===== src/rtl/clk_div_multi_pkg.sv =====
// Shared definitions for the multi-channel clock divider: channel state
// encoding, default widths and the high-phase length helper.
// Optional feature macro: CLK_DIV_MULTI_DUTY50_EN (50% duty for odd divisors).
package clk_div_multi_pkg;

  typedef enum logic [1:0] {
    IDLE   = 2'd0,
    RUN    = 2'd1,
    BYPASS = 2'd2
  } ch_state_t;

  localparam int DIV_W_DEF  = 8;
  localparam int NUM_CH_DEF = 4;

`ifdef CLK_DIV_MULTI_DUTY50_EN
  localparam logic DUTY50 = 1'b1;
`else
  localparam logic DUTY50 = 1'b0;
`endif

  // Number of cycles out_q stays high within one period. In duty50 mode odd
  // divisors get one cycle less; the falling-edge flop adds the missing half.
  function automatic logic [15:0] high_len(input logic [15:0] d_act,
                                           input logic        duty50);
    logic [15:0] h;
    if (duty50 && d_act[0] && (d_act >= 16'd3)) begin
      h = (d_act - 16'd1) >> 1;
    end else begin
      h = (d_act >> 1) + {15'd0, d_act[0]};
    end
    return h;
  endfunction

endpackage


===== src/rtl/clk_div_channel.sv =====
// One divider channel: IDLE / RUN / BYPASS state machine with divisor loads
// only at period boundaries and a falling-edge gate for glitch-free bypass.
// Optional feature macro: CLK_DIV_MULTI_DUTY50_EN adds a falling-edge copy of
// out_q so odd divisors produce a 50% duty clock.
module clk_div_channel
  import clk_div_multi_pkg::*;
#(
  parameter int DIV_W = DIV_W_DEF
) (
  input  logic             clk,
  input  logic             reset_n,
  input  logic             enable,
  input  logic [DIV_W-1:0] div,
  input  logic             sync,
  output logic             clk_out,
  output logic             tick,
  output logic             running
);

  ch_state_t        state_r;
  logic [DIV_W-1:0] cnt_r;
  logic [DIV_W-1:0] d_act_r;
  logic             out_q_r;
  logic             tick_r;
  logic             running_r;
  logic             gate_r;
  logic             run_clk_s;

  logic             wrap_s;
  logic             load_s;
  logic             stop_s;
  logic [DIV_W-1:0] d_last_s;
  logic [15:0]      h_s;
  logic [15:0]      cnt_nxt_s;

  assign d_last_s  = d_act_r - {{(DIV_W-1){1'b0}}, 1'b1};
  assign h_s       = high_len(16'(d_act_r), DUTY50);
  assign cnt_nxt_s = 16'(cnt_r) + 16'd1;

  // Decide whether this edge loads a new divisor or drops back to IDLE.
  always_comb begin
    wrap_s = (state_r == RUN) && (cnt_r == d_last_s);
    load_s = 1'b0;
    stop_s = 1'b0;
    if (enable && sync) begin
      load_s = 1'b1;
    end else begin
      case (state_r)
        IDLE: begin
          load_s = enable;
        end
        RUN: begin
          if (wrap_s) begin
            load_s = enable;
            stop_s = ~enable;
          end else begin
            load_s = 1'b0;
          end
        end
        BYPASS: begin
          load_s = enable;
          stop_s = ~enable;
        end
        default: begin
          stop_s = 1'b1;
        end
      endcase
    end
  end

  // Channel state machine with registered out_q, tick and running.
  always_ff @(posedge clk) begin
    if (!reset_n) begin
      state_r   <= IDLE;
      cnt_r     <= '0;
      d_act_r   <= '0;
      out_q_r   <= 1'b0;
      tick_r    <= 1'b0;
      running_r <= 1'b0;
    end else if (load_s) begin
      d_act_r <= div;
      cnt_r   <= '0;
      if (div == '0) begin
        state_r   <= IDLE;
        out_q_r   <= 1'b0;
        tick_r    <= 1'b0;
        running_r <= 1'b0;
      end else if (div == {{(DIV_W-1){1'b0}}, 1'b1}) begin
        state_r   <= BYPASS;
        out_q_r   <= 1'b0;
        tick_r    <= 1'b1;
        running_r <= 1'b1;
      end else begin
        state_r   <= RUN;
        out_q_r   <= 1'b1;
        tick_r    <= 1'b1;
        running_r <= 1'b1;
      end
    end else if (stop_s) begin
      state_r   <= IDLE;
      cnt_r     <= '0;
      out_q_r   <= 1'b0;
      tick_r    <= 1'b0;
      running_r <= 1'b0;
    end else if (state_r == RUN) begin
      cnt_r     <= cnt_r + {{(DIV_W-1){1'b0}}, 1'b1};
      out_q_r   <= (cnt_nxt_s < h_s);
      tick_r    <= 1'b0;
      running_r <= 1'b1;
    end else begin
      out_q_r   <= 1'b0;
      tick_r    <= 1'b0;
      running_r <= 1'b0;
    end
  end

  // Bypass gate follows the state on the falling edge so clk_out never runts.
  always_ff @(negedge clk) begin
    if (!reset_n) begin
      gate_r <= 1'b0;
    end else begin
      gate_r <= (state_r == BYPASS);
    end
  end

`ifdef CLK_DIV_MULTI_DUTY50_EN
  logic out_q_neg_r;

  // Half-cycle delayed copy of out_q that stretches odd-divisor high phases.
  always_ff @(negedge clk) begin
    if (!reset_n) begin
      out_q_neg_r <= 1'b0;
    end else begin
      out_q_neg_r <= out_q_r;
    end
  end

  assign run_clk_s = out_q_r | (out_q_neg_r & d_act_r[0] & (state_r == RUN));
`else
  assign run_clk_s = out_q_r;
`endif

  assign clk_out = run_clk_s | (clk & gate_r);
  assign tick    = tick_r;
  assign running = running_r;

endmodule


===== src/rtl/clk_div_multi.sv =====
// Multi-channel clock divider top: NUM_CH independent channels sharing clk,
// reset_n and the phase-alignment sync pulse.
// Optional feature macro: CLK_DIV_MULTI_DUTY50_EN (handled in each channel).
module clk_div_multi
  import clk_div_multi_pkg::*;
#(
  parameter int NUM_CH = NUM_CH_DEF,
  parameter int DIV_W  = DIV_W_DEF
) (
  input  logic                    clk,
  input  logic                    reset_n,
  input  logic [NUM_CH-1:0]       enable,
  input  logic [NUM_CH*DIV_W-1:0] div,
  input  logic                    sync,
  output logic [NUM_CH-1:0]       clk_out,
  output logic [NUM_CH-1:0]       tick,
  output logic [NUM_CH-1:0]       running
);

  for (genvar i = 0; i < NUM_CH; i++) begin : g_ch
    clk_div_channel #(
      .DIV_W (DIV_W)
    ) u_ch (
      .clk     (clk),
      .reset_n (reset_n),
      .enable  (enable[i]),
      .div     (div[i*DIV_W +: DIV_W]),
      .sync    (sync),
      .clk_out (clk_out[i]),
      .tick    (tick[i]),
      .running (running[i])
    );
  end

endmodule


===== config.mk =====
export PLATFORM = asap7
export DESIGN_NAME = clk_div_multi
export DESIGN_NICKNAME = d
export VERILOG_FILES = /design/src/rtl/clk_div_multi_pkg.sv /design/src/rtl/clk_div_channel.sv /design/src/rtl/clk_div_multi.sv
export SDC_FILE = /design/constraint.sdc
export NUM_CORES = 1
export LEC_CHECK = 0
export ABC_AREA = 0
export BUFFER_PORTS_ARGS = -buffer_cell BUFx2_ASAP7_75t_R
export CORE_UTILIZATION = 35
export CORNER = BC
export CTS_BUF_LIST = BUFx16f_ASAP7_75t_R
export CTS_CLUSTER_DIAMETER = 5
export DETAILED_ROUTE_END_ITERATION = 16
export GPL_TIMING_DRIVEN = 0
export MAX_ROUTING_LAYER = M5
export PLACE_DENSITY = 0.63
export SLEW_MARGIN = 20
export SYNTH_ARGS = -nofsm -noshare
export SYNTH_HDL_FRONTEND = slang
export SYNTH_SLANG_ARGS = --single-unit

===== constraint.sdc =====
# times in ps, capacitances in fF
create_clock -name clk -period 320 [get_ports clk]
set_input_delay 32 -clock clk [delete_from_list [all_inputs] [get_ports clk]]
set_output_delay 32 -clock clk [all_outputs]
set_load 2 [all_outputs]

==> results.sh, run 1 <==
export IMPL_outcome="finished, final reports clean"
export IMPL_design_area_um2=105
export IMPL_die_x_um=18.4
export IMPL_grt_start_max_net_pins=17
export IMPL_setup_viol=0
export IMPL_hold_class="in2reg"
export IMPL_cts_hold_fix_buffers=0
export IMPL_holdWs_ps=7.70
export IMPL_slew_headroom_pct=77.6
export IMPL_pwr_density_cell_nw_per_um2=12000
export IMPL_internal_power_w=0.000889
export IMPL_p_leak_nw=69.9
export IMPL_fin_nets=867
export IMPL_tightest_slew_ps=71.7
export IMPL_comb_power_share_pct=25.5
export IMPL_cts_root_buffer="BUFx16f"
export IMPL_dp_hpwl_um=1400
export IMPL_rsz0062_at_grt="no"
export IMPL_seqCellArea_um2=25.7
export IMPL_reg2reg_from="g_ch[0].u_ch.d_act_r[3]"
export IMPL_yosysWarnings=1
export IMPL_vias_per_cell=6.94
export IMPL_rows=60
export IMPL_io_pins=51
export IMPL_cts_tree="built"
export IMPL_placed_area_um2=101
export IMPL_clock_skew_ps=4.32
export IMPL_hold_depth=2
export IMPL_end_kind="output pin"
export IMPL_async_flop_share_pct=0
export IMPL_syn_nets=803
export IMPL_setup_tns_final_ps=0
export IMPL_critical_path_max_fanout=1
export IMPL_r2r_end="g_ch[0].u_ch.d_act_r[5]"
export IMPL_netlist_area_leader_share_pct=26.1
export IMPL_syn_area_um2=93.9
export IMPL_final_core_util_pct=39.7
export IMPL_cts_buffer_depth=2
export IMPL_synth_area_leaders="DFFHQNx1, XNOR2x2, OA211x2, NAND2x1, AO21x1"
export IMPL_gp_congestion=0.602
export IMPL_start_util_pct=35.6
export IMPL_drt_total_wl_um=1800
export IMPL_ys_ff_latch=88
export IMPL_synth_flop_cell="DFFHQNx1"
export IMPL_worstHoldEndpoint="g_ch[2].u_ch.state_r[1]"
export IMPL_synthCells=764
export IMPL_critPathKind="reg2out"
export IMPL_die_area_um2=338
export IMPL_core_area_um2=264
export IMPL_critPathArrivalTime_ps=279
export IMPL_p_seq_share_pct=36.6
export IMPL_antennaDiodeCount=0
export IMPL_synth_area_per_cell_um2=0.123
export IMPL_drive_above_1_share_pct=43.0
export IMPL_drt_iter0_markers=186
export IMPL_io_buffers=50
export IMPL_drv_cap=0
export IMPL_cts_resized=0
export IMPL_critPathLaunchType="flop"
export IMPL_area_growth_pct=11.6
export IMPL_yosysSeqAreaShare_pct=27.3
export IMPL_cts_buffers=9
export IMPL_die_h_um=18.4
export IMPL_min_from="div[16]"
export IMPL_grt_usage_pct=8.34
export IMPL_worst_ep_required_time_ps=288
export IMPL_p_clk_share_pct=37.9
export IMPL_h_tree_depth=3
export IMPL_synth_cell_type_count=47
export IMPL_hold_violations=0
export IMPL_clk_pin_slew_worst_paths_ps=11
export IMPL_yosysTopAreaCell="DFFHQNx1"
export IMPL_wire_per_inst_um=1.89
export IMPL_gr_total_overflow=0
export IMPL_grt_pass1_vias=6091
export IMPL_cts_setup_buffers=0
export IMPL_ff2ff_path_depth=9
export IMPL_drc_errors=0
export IMPL_peakVddDrop_v=0.00641
export IMPL_fillerInstances=1367
export IMPL_multi_input_area_um2=59.8
export IMPL_switching_share_pct=29.4
export IMPL_grt_pass1_wl_um=2870
export IMPL_vias=6613
export IMPL_worstSkewPairLatency_ps=40
export IMPL_p_sw_w=0.000371
export IMPL_rrSetupSlack_ps=45
export IMPL_ant_nets=0
export IMPL_slew_violations=0
export IMPL_firstDrtPassIters=3
[critical path, cell delays in order (launching register included)]
cell and delay (ps):
DFFLQNx1 40, OAI21x1 11, BUFx2 14, BUFx2 14
[kinds of logic after synthesis]
logic type | share of synthesized area (%)
AO/OA/AOI/OAI | 22.9
XOR/XNOR | 11.6
adder cells (fa/ha/maj) | 1.68
buffers and inverters | 9.03
flip-flops | 27.3
AND/OR/NAND/NOR | 27.4
[power groups by stage]
| stage | Sequential (W) | Combinational (W) | Clock [W] |
|---|---|---|---|
| after global placement | 0.000472 | 0.000320 | 0.0000143 |
| after global routing | 0.000462 | 0.000335 | 0.000496 |
| final | 0.000461 | 0.000321 | 0.000478 |
| after detailed placement | 0.000471 | 0.000321 | 0.0000143 |
| after CTS | 0.000461 | 0.000322 | 0.000483 |
| after floorplan | 0.000469 | 0.000281 | 0.0000125 |
[area by class of cell]
cell class                      instances  area share [%]
Tap cell                              120            3.34
Timing Repair Buffer                   46            3.20
Clock buffer                           13            3.03
Clock inverter                         11           0.890
Multi-Input combinational cell        541            57.0
Inverter                               69            2.88
Sequential cell                        88            24.5
Buffer                                 65            5.17
[how the worst max path moves through the flow]
stage	start	endpoint	slack, ps	cells after the start
finish	g_ch[0].u_ch.gate_r	clk_out[0]	9	3
global route	g_ch[3].u_ch.gate_r	clk_out[3]	3	3
CTS	g_ch[0].u_ch.gate_r	clk_out[0]	5	3
detailed placement	reset_n	g_ch[2].u_ch.gate_r	34	4
global placement	reset_n	g_ch[2].u_ch.gate_r	35	4
floorplan	g_ch[0].u_ch.d_act_r[2]	g_ch[0].u_ch.d_act_r[6]	60	10
[state kept, by name, summed over array words and instances (netlist names)]
| name | flops |
|---|---|
| g_ch.u_ch.cnt_r | 32 |
| g_ch.u_ch.d_act_r | 32 |
| g_ch.u_ch.state_r | 8 |
| g_ch.u_ch.gate_r | 4 |
| g_ch.u_ch.out_q_r | 4 |
| g_ch.u_ch.running | 4 |
| g_ch.u_ch.tick | 4 |
[per-layer routing]
metal / share of wire, % / wire length (µm) / global-route usage [%]
M7: 0 / 0 / -
M6: 0 / 0 / -
M5: 3.1 / 56 / 2.07
M4: 4.7 / 84 / 1.43
M3: 48 / 858 / 12.4
M2: 44 / 798 / 15.4
[synthesized netlist by cell type, drive strengths merged (24+ instances only)]
master / instances
AND2: 24
AND3: 33
AO21: 41
BUF: 65
DFFHQN: 84
INV: 70
NAND2: 68
NOR2: 33
OA211: 64
OAI21: 25
OR2: 27
OR3: 41
XNOR2: 50
[cells in the final DEF, fill, tap and decap left out, drive strengths merged, types with 27 or more instances in the layout]
| master | Yosys | final |
|---|---|---|
| NAND2 | 68 | 68 |
| BUF | 65 | 124 |
| XNOR2 | 50 | 50 |
| NOR2 | 33 | 33 |
| AO21 | 41 | 41 |
| INV | 70 | 79 |
| AND3 | 33 | 33 |
| OA211 | 64 | 64 |
| DFFHQN | 84 | 84 |
| OR2 | 27 | 27 |
| OR3 | 41 | 41 |
[per-stage QoR]
stage          setup slack, ps  power, W  std cells
2_1_floorplan             60.5  0.000763        764
3_3_place_gp              34.6  0.000806        934
3_5_place_dp              34.0  0.000806        934
4_1_cts                   4.92   0.00127        953
5_1_grt                   2.67   0.00129        953
6_report                  9.06   0.00126        953
(Power assumes the default switching activity.)
==> inputs of run 2 (changes only) <==
--- a/config.mk
+++ b/config.mk
@@ -5,8 +5,9 @@
 export SDC_FILE = /design/constraint.sdc
 export NUM_CORES = 1
 export LEC_CHECK = 0
-export ABC_AREA = 0
 export BUFFER_PORTS_ARGS = -buffer_cell BUFx2_ASAP7_75t_R
+export CELL_PAD_IN_SITES_DETAIL_PLACEMENT = 0
+export CELL_PAD_IN_SITES_GLOBAL_PLACEMENT = 1
 export CORE_UTILIZATION = 35
 export CORNER = BC
 export CTS_BUF_LIST = BUFx16f_ASAP7_75t_R
@@ -14,7 +15,7 @@
 export DETAILED_ROUTE_END_ITERATION = 16
 export GPL_TIMING_DRIVEN = 0
 export MAX_ROUTING_LAYER = M5
-export PLACE_DENSITY = 0.63
+export PLACE_DENSITY = 0.73
 export SLEW_MARGIN = 20
 export SYNTH_ARGS = -nofsm -noshare
 export SYNTH_HDL_FRONTEND = slang
==> run 2 against run 1 <==
Sequential share of layout area rose by 0.075 points. Clock power barely moved. Sequential power barely moved. Clock skew rose by 2.3 ps. Via count rose by 0.70%. Combinational power barely moved. First-iteration DRC count fell by 26%. Final cell count fell by 0.10%. Register-to-register slack improved by 2 ps. Critical path type unchanged.
==> results.sh, run 2 (same netlist as run 1, synthesis figures left out) <==
export IMPL_firstDrtPassIters=3
export IMPL_vias_per_cell=6.99
export IMPL_finalNonFillerCells=952
export IMPL_die_area_um2=338
export IMPL_rows=60
export IMPL_post_place_ws_ps=35.3
export IMPL_final_core_util_pct=39.6
export IMPL_core_area_um2=264
export IMPL_drive_above_1_share_pct=42.9
export IMPL_fillerInstances=1376
export IMPL_grt_use_m2_pct=16.3
export IMPL_cts_setup_buffers=0
export IMPL_power_total_w=0.00126
export IMPL_critPathKind="reg2out"
export IMPL_worst_ep_required_time_ps=288
export IMPL_end_kind="output pin"
export IMPL_final_common_cell="BUFx2"
export IMPL_io_buffers=50
export IMPL_tightest_slew_ps=69.6
export IMPL_die_h_um=18.4
export IMPL_h_tree_depth=3
export IMPL_setup_viol=0
export IMPL_cts_root_buffer="BUFx16f"
export IMPL_vias=6659
export IMPL_antennaDiodeCount=0
export IMPL_worstSkewPairLatency_ps=42
export IMPL_drt_iter0_markers=138
export IMPL_wire_per_inst_um=1.91
export IMPL_cts_buffers=9
export IMPL_drv_cap=0
export IMPL_start_util_pct=35.6
export IMPL_clock_skew_ps=6.61
export IMPL_critPathLaunchType="flop"
export IMPL_io_pins=51
export IMPL_cts_tree="built"
export IMPL_busiest_layer="M2"
export IMPL_hold_class="in2reg"
export IMPL_cts_buffer_depth=2
export IMPL_place_inst=934
export IMPL_reg_top3="g_ch.u_ch.cnt_r: 32 flops, g_ch.u_ch.d_act_r: 32 flops, g_ch.u_ch.state_r: 8 flops"
export IMPL_fin_nets=866
export IMPL_critPathArrivalTime_ps=279
export IMPL_pwr_density_cell_nw_per_um2=12000
export IMPL_final_cell_mix="BUFx2, DFFHQNx1, INVx1"
export IMPL_p_leak_nw=69.8
export IMPL_outcome="finished, final reports clean"
export IMPL_setup_tns_final_ps=0
export IMPL_grt_pass1_wl_um=2910
export IMPL_dp_hpwl_um=1410
export IMPL_drc_errors=0
export IMPL_gp_congestion=0.590
export IMPL_die_x_um=18.4
export IMPL_peakVddDrop_v=0.00506
export IMPL_slew_violations=0
export IMPL_hold_violations=0
export IMPL_use_m4_pct=1.58
export IMPL_grt_pass1_vias=6003
export IMPL_gr_total_overflow=0
export IMPL_grt_usage_pct=8.45
export IMPL_grt_start_max_net_pins=16
export IMPL_critical_path_max_fanout=1
export IMPL_area_growth_pct=11.3
export IMPL_cts_resized=0
export IMPL_drt_total_wl_um=1820
export IMPL_clk_pin_slew_worst_paths_ps=10
export IMPL_rsz0062_at_grt="no"
export IMPL_ant_nets=0
export IMPL_fin_ws_ps=8.76
export IMPL_slew_headroom_pct=78.3
export IMPL_use_m3_pct=12.0
export IMPL_cts_hold_fix_buffers=0
-- run 2: cell count changes in the layout (fill, tap and decap cells not counted), sizes merged --
cell	delta
INV	+1
BUF	-1
CKINVDC	-1
-- run 2: report_power, final --
group | internal (W) | total, W | switching [W]
clock network | 0.000271 | 0.000475 | 0.000204
registers | 0.000444 | 0.000460 | 0.0000169
logic | 0.000172 | 0.000321 | 0.000149
total | 0.000887 | 0.00126 | 0.000370
-- run 2: area by class of cell --
| class | count | area [µm²] | share of cell area, % |
|---|---|---|---|
| buffer | 64 | 5.35 | 5.12 |
| tap | 120 | 3.50 | 3.35 |
| timing repair buffer | 46 | 3.35 | 3.21 |
| sequential | 88 | 25.7 | 24.5 |
| inverter | 69 | 3.02 | 2.89 |
| multi-input combinational | 541 | 59.8 | 57.2 |
| clock inverter | 11 | 0.685 | 0.656 |
| clock buffer | 13 | 3.18 | 3.04 |
-- run 2: critical path, stage by stage (launching register included) --
cell and delay [ps]:
DFFLQNx1 40, OAI21x1 11, BUFx2 14, BUFx2 14
-- run 2: layer usage --
layer	wire, µm	vias to the layer above
M1	-	2771
M2	846	3662
M3	847	187
M4	77	39
M5	50	0
M6	0	0
M7	0	-
-- run 2: final timing paths --
path / startpoint / end / slack (ps) / depth (start not counted)
hold reg to reg: g_ch[3].u_ch.state_r[0] / g_ch[3].u_ch.state_r[0] / 57 / 2
hold / removal: div[16] / g_ch[2].u_ch.state_r[1] / 7 / 2
setup / recovery: g_ch[2].u_ch.gate_r / clk_out[2] / 9 / 3
setup reg to reg: g_ch[0].u_ch.d_act_r[3] / g_ch[0].u_ch.d_act_r[5] / 48 / 9
-- run 2: through the flow --
step,cell area (µm²),hold slack [ps]
after floorplan,93.9,31.5
after global placement,101,49.2
after detailed placement,101,48.9
after CTS,105,5.58
after global routing,105,5.62
final,105,7.41
==> inputs of run 3 (changes only) <==
--- a/config.mk
+++ b/config.mk
@@ -8,9 +8,9 @@
 export BUFFER_PORTS_ARGS = -buffer_cell BUFx2_ASAP7_75t_R
 export CELL_PAD_IN_SITES_DETAIL_PLACEMENT = 0
 export CELL_PAD_IN_SITES_GLOBAL_PLACEMENT = 1
+export CORE_ASPECT_RATIO = 1.4
 export CORE_UTILIZATION = 35
 export CORNER = BC
-export CTS_BUF_LIST = BUFx16f_ASAP7_75t_R
 export CTS_CLUSTER_DIAMETER = 5
 export DETAILED_ROUTE_END_ITERATION = 16
 export GPL_TIMING_DRIVEN = 0
==> run 3 against run 2 <==
Routed wire length increased by 3.2%. Total power is 11% lower. Core utilization increased by 0.57 points. Critical endpoint is now clk_out[0]. Combinational power is 2% higher. Clock power fell by 29%. Largest power group is now sequential cells.
==> results.sh, run 3 (same netlist as run 1, synthesis figures left out) <==
export IMPL_outcome="finished, final reports clean"
export IMPL_power_total_w=0.00112
export IMPL_critPathMaxStageDelay_ps=44
export IMPL_place_inst=956
export IMPL_grt_pass1_vias=6350
export IMPL_ant_nets=0
export IMPL_crit_cells=2
export IMPL_area_growth_pct=12.8
export IMPL_cts_buffers=9
export IMPL_worstSkewPairLatency_ps=51
export IMPL_critPathLaunchType="flop"
export IMPL_gr_total_overflow=0
export IMPL_cp_endpoint="clk_out[0]"
export IMPL_vias=6664
export IMPL_wl_m3_um=980
export IMPL_core_area_um2=264
export IMPL_hold_violations=0
export IMPL_finalNonFillerCells=1001
export IMPL_start_util_pct=35.6
export IMPL_clock_skew_ps=4.42
export IMPL_critPathArrivalTime_ps=282
export IMPL_multi_input_area_um2=59.8
export IMPL_worst_ep_required_time_ps=288
export IMPL_io_buffers=50
export IMPL_drt_total_wl_um=1880
export IMPL_fillerInstances=1372
export IMPL_h_tree_depth=3
export IMPL_die_x_um=15.8
export IMPL_gp_congestion=0.591
export IMPL_critPathKind="reg2out"
export IMPL_ff2ff_path_depth=9
export IMPL_grt_start_max_net_pins=17
export IMPL_rsz0062_at_grt="yes"
export IMPL_r2r_end="g_ch[0].u_ch.d_act_r[6]"
export IMPL_m4_length_um=99
export IMPL_rows=71
export IMPL_slew_violations=0
export IMPL_critical_path_max_fanout=1
export IMPL_final_cell_mix="BUFx2, DFFHQNx1, INVx1"
export IMPL_cts_setup_buffers=0
export IMPL_antennaDiodeCount=0
export IMPL_drc_errors=0
export IMPL_worstPathCellList="OAI21x1 > BUFx3"
export IMPL_cp_num_buf_inv=1
export IMPL_slowest_stage="DFFLQNx1"
export IMPL_grt_pass1_wl_um=3010
export IMPL_drt_iter0_markers=123
export IMPL_p_leak_nw=69.6
export IMPL_drive_above_1_share_pct=44.8
export IMPL_final_common_cell="BUFx2"
export IMPL_reg_top3="g_ch.u_ch.cnt_r: 32 flops, g_ch.u_ch.d_act_r: 32 flops, g_ch.u_ch.state_r: 8 flops"
export IMPL_end_kind="output pin"
export IMPL_slew_headroom_pct=77.7
export IMPL_cts_buffer_depth=2
export IMPL_placed_area_um2=102
export IMPL_final_core_util_pct=40.1
export IMPL_rrSetupSlack_ps=46
export IMPL_io_pins=51
export IMPL_setup_viol=0
export IMPL_design_area_um2=106
export IMPL_dp_hpwl_um=1460
export IMPL_seqCellArea_um2=25.7
export IMPL_firstDrtPassIters=4
export IMPL_critPathLaunch="g_ch[0].u_ch.gate_r"
export IMPL_cts_tree="built"
export IMPL_wire_per_inst_um=1.88
export IMPL_hold_depth=3
export IMPL_die_h_um=21.4
export IMPL_clk_pin_slew_worst_paths_ps=23
export IMPL_reg2reg_from="g_ch[0].u_ch.d_act_r[3]"
export IMPL_hold_class="in2reg"
export IMPL_cts_root_buffer="BUFx4"
export IMPL_crit_family="flip-flops"
export IMPL_drv_cap=0
export IMPL_wl_m2_um=764
export IMPL_die_area_um2=339
export IMPL_tightest_slew_ps=71.4
export IMPL_peakVddDrop_v=0.00246
export IMPL_vias_per_cell=6.66
export IMPL_pwr_density_cell_nw_per_um2=10600
export IMPL_grt_usage_pct=8.93
export IMPL_fin_nets=893
==> run 3: worst min-delay path by stage <==
stage,startpoint,end,slack (ps)
final,div[16],g_ch[2].u_ch.state_r[1],5
after global routing,div[0],g_ch[0].u_ch.state_r[1],3
after CTS,div[16],g_ch[2].u_ch.state_r[1],3
after detailed placement,div[0],g_ch[0].u_ch.state_r[1],48
after global placement,div[0],g_ch[0].u_ch.state_r[1],49
after floorplan,div[0],g_ch[0].u_ch.state_r[1],32
==> run 3: stage by stage <==
step / setup TNS (ps) / setup WS (ps) / hold slack, ps
after global placement: 0 / 35.4 / 49.0
final: 0 / 6.28 / 5.44
after detailed placement: 0 / 35.1 / 48.3
after global routing: -4.09 / -1.90 / 2.65
after floorplan: 0 / 60.5 / 31.5
after CTS: 0 / 1.81 / 2.56
==> run 3: area by class of cell <==
type | instances | share of cell area (%)
multi-input cells | 541 | 56.4
clock inverters | 8 | 0.578
well taps | 142 | 3.91
inverters | 69 | 2.85
plain buffers | 61 | 4.84
flip-flops and latches | 88 | 24.2
repair buffers | 76 | 5.23
clock buffers | 16 | 1.94
==> run 3: repair_timing <==
| action | 4_1_cts | 5_1_grt |
|---|---|---|
| gates resized for setup | 3 | 1 |
| setup endpoints to repair | 4 | 3 |
| gates cloned | 0 | 0 |
| hold endpoints to repair | 31 | 0 |
| hold buffers | 30 | 0 |
| pin swaps | 4 | 0 |
==> run 3: report_power, final <==
part	switching, W	total, W	internal, W
sequential	0.0000171	0.000456	0.000438
combinational	0.000151	0.000329	0.000178
clock	0.000183	0.000337	0.000154
==> run 3: worst reg2reg max path: cells and delay by family (launching register included) <==
| family | cells | stage delay [ps] |
|---|---|---|
| AOI/OAI and AO/OA | 2 | 49 |
| DFF | 1 | 58 |
| xor gates and xnor gates | 1 | 18 |
| buffers and inverters | 1 | 28 |
| and+or+nand+nor | 5 | 115 |
==> run 3: layer usage <==
layer | up-vias | track usage [%] | share of wire [%]
M7 | - | - | 0
M2 | 3628 | 14.9 | 41
M3 | 187 | 14.7 | 52
M6 | 0 | - | 0
M1 | 2825 | - | -
M4 | 24 | 1.58 | 5.3
M5 | 0 | 1.97 | 1.9
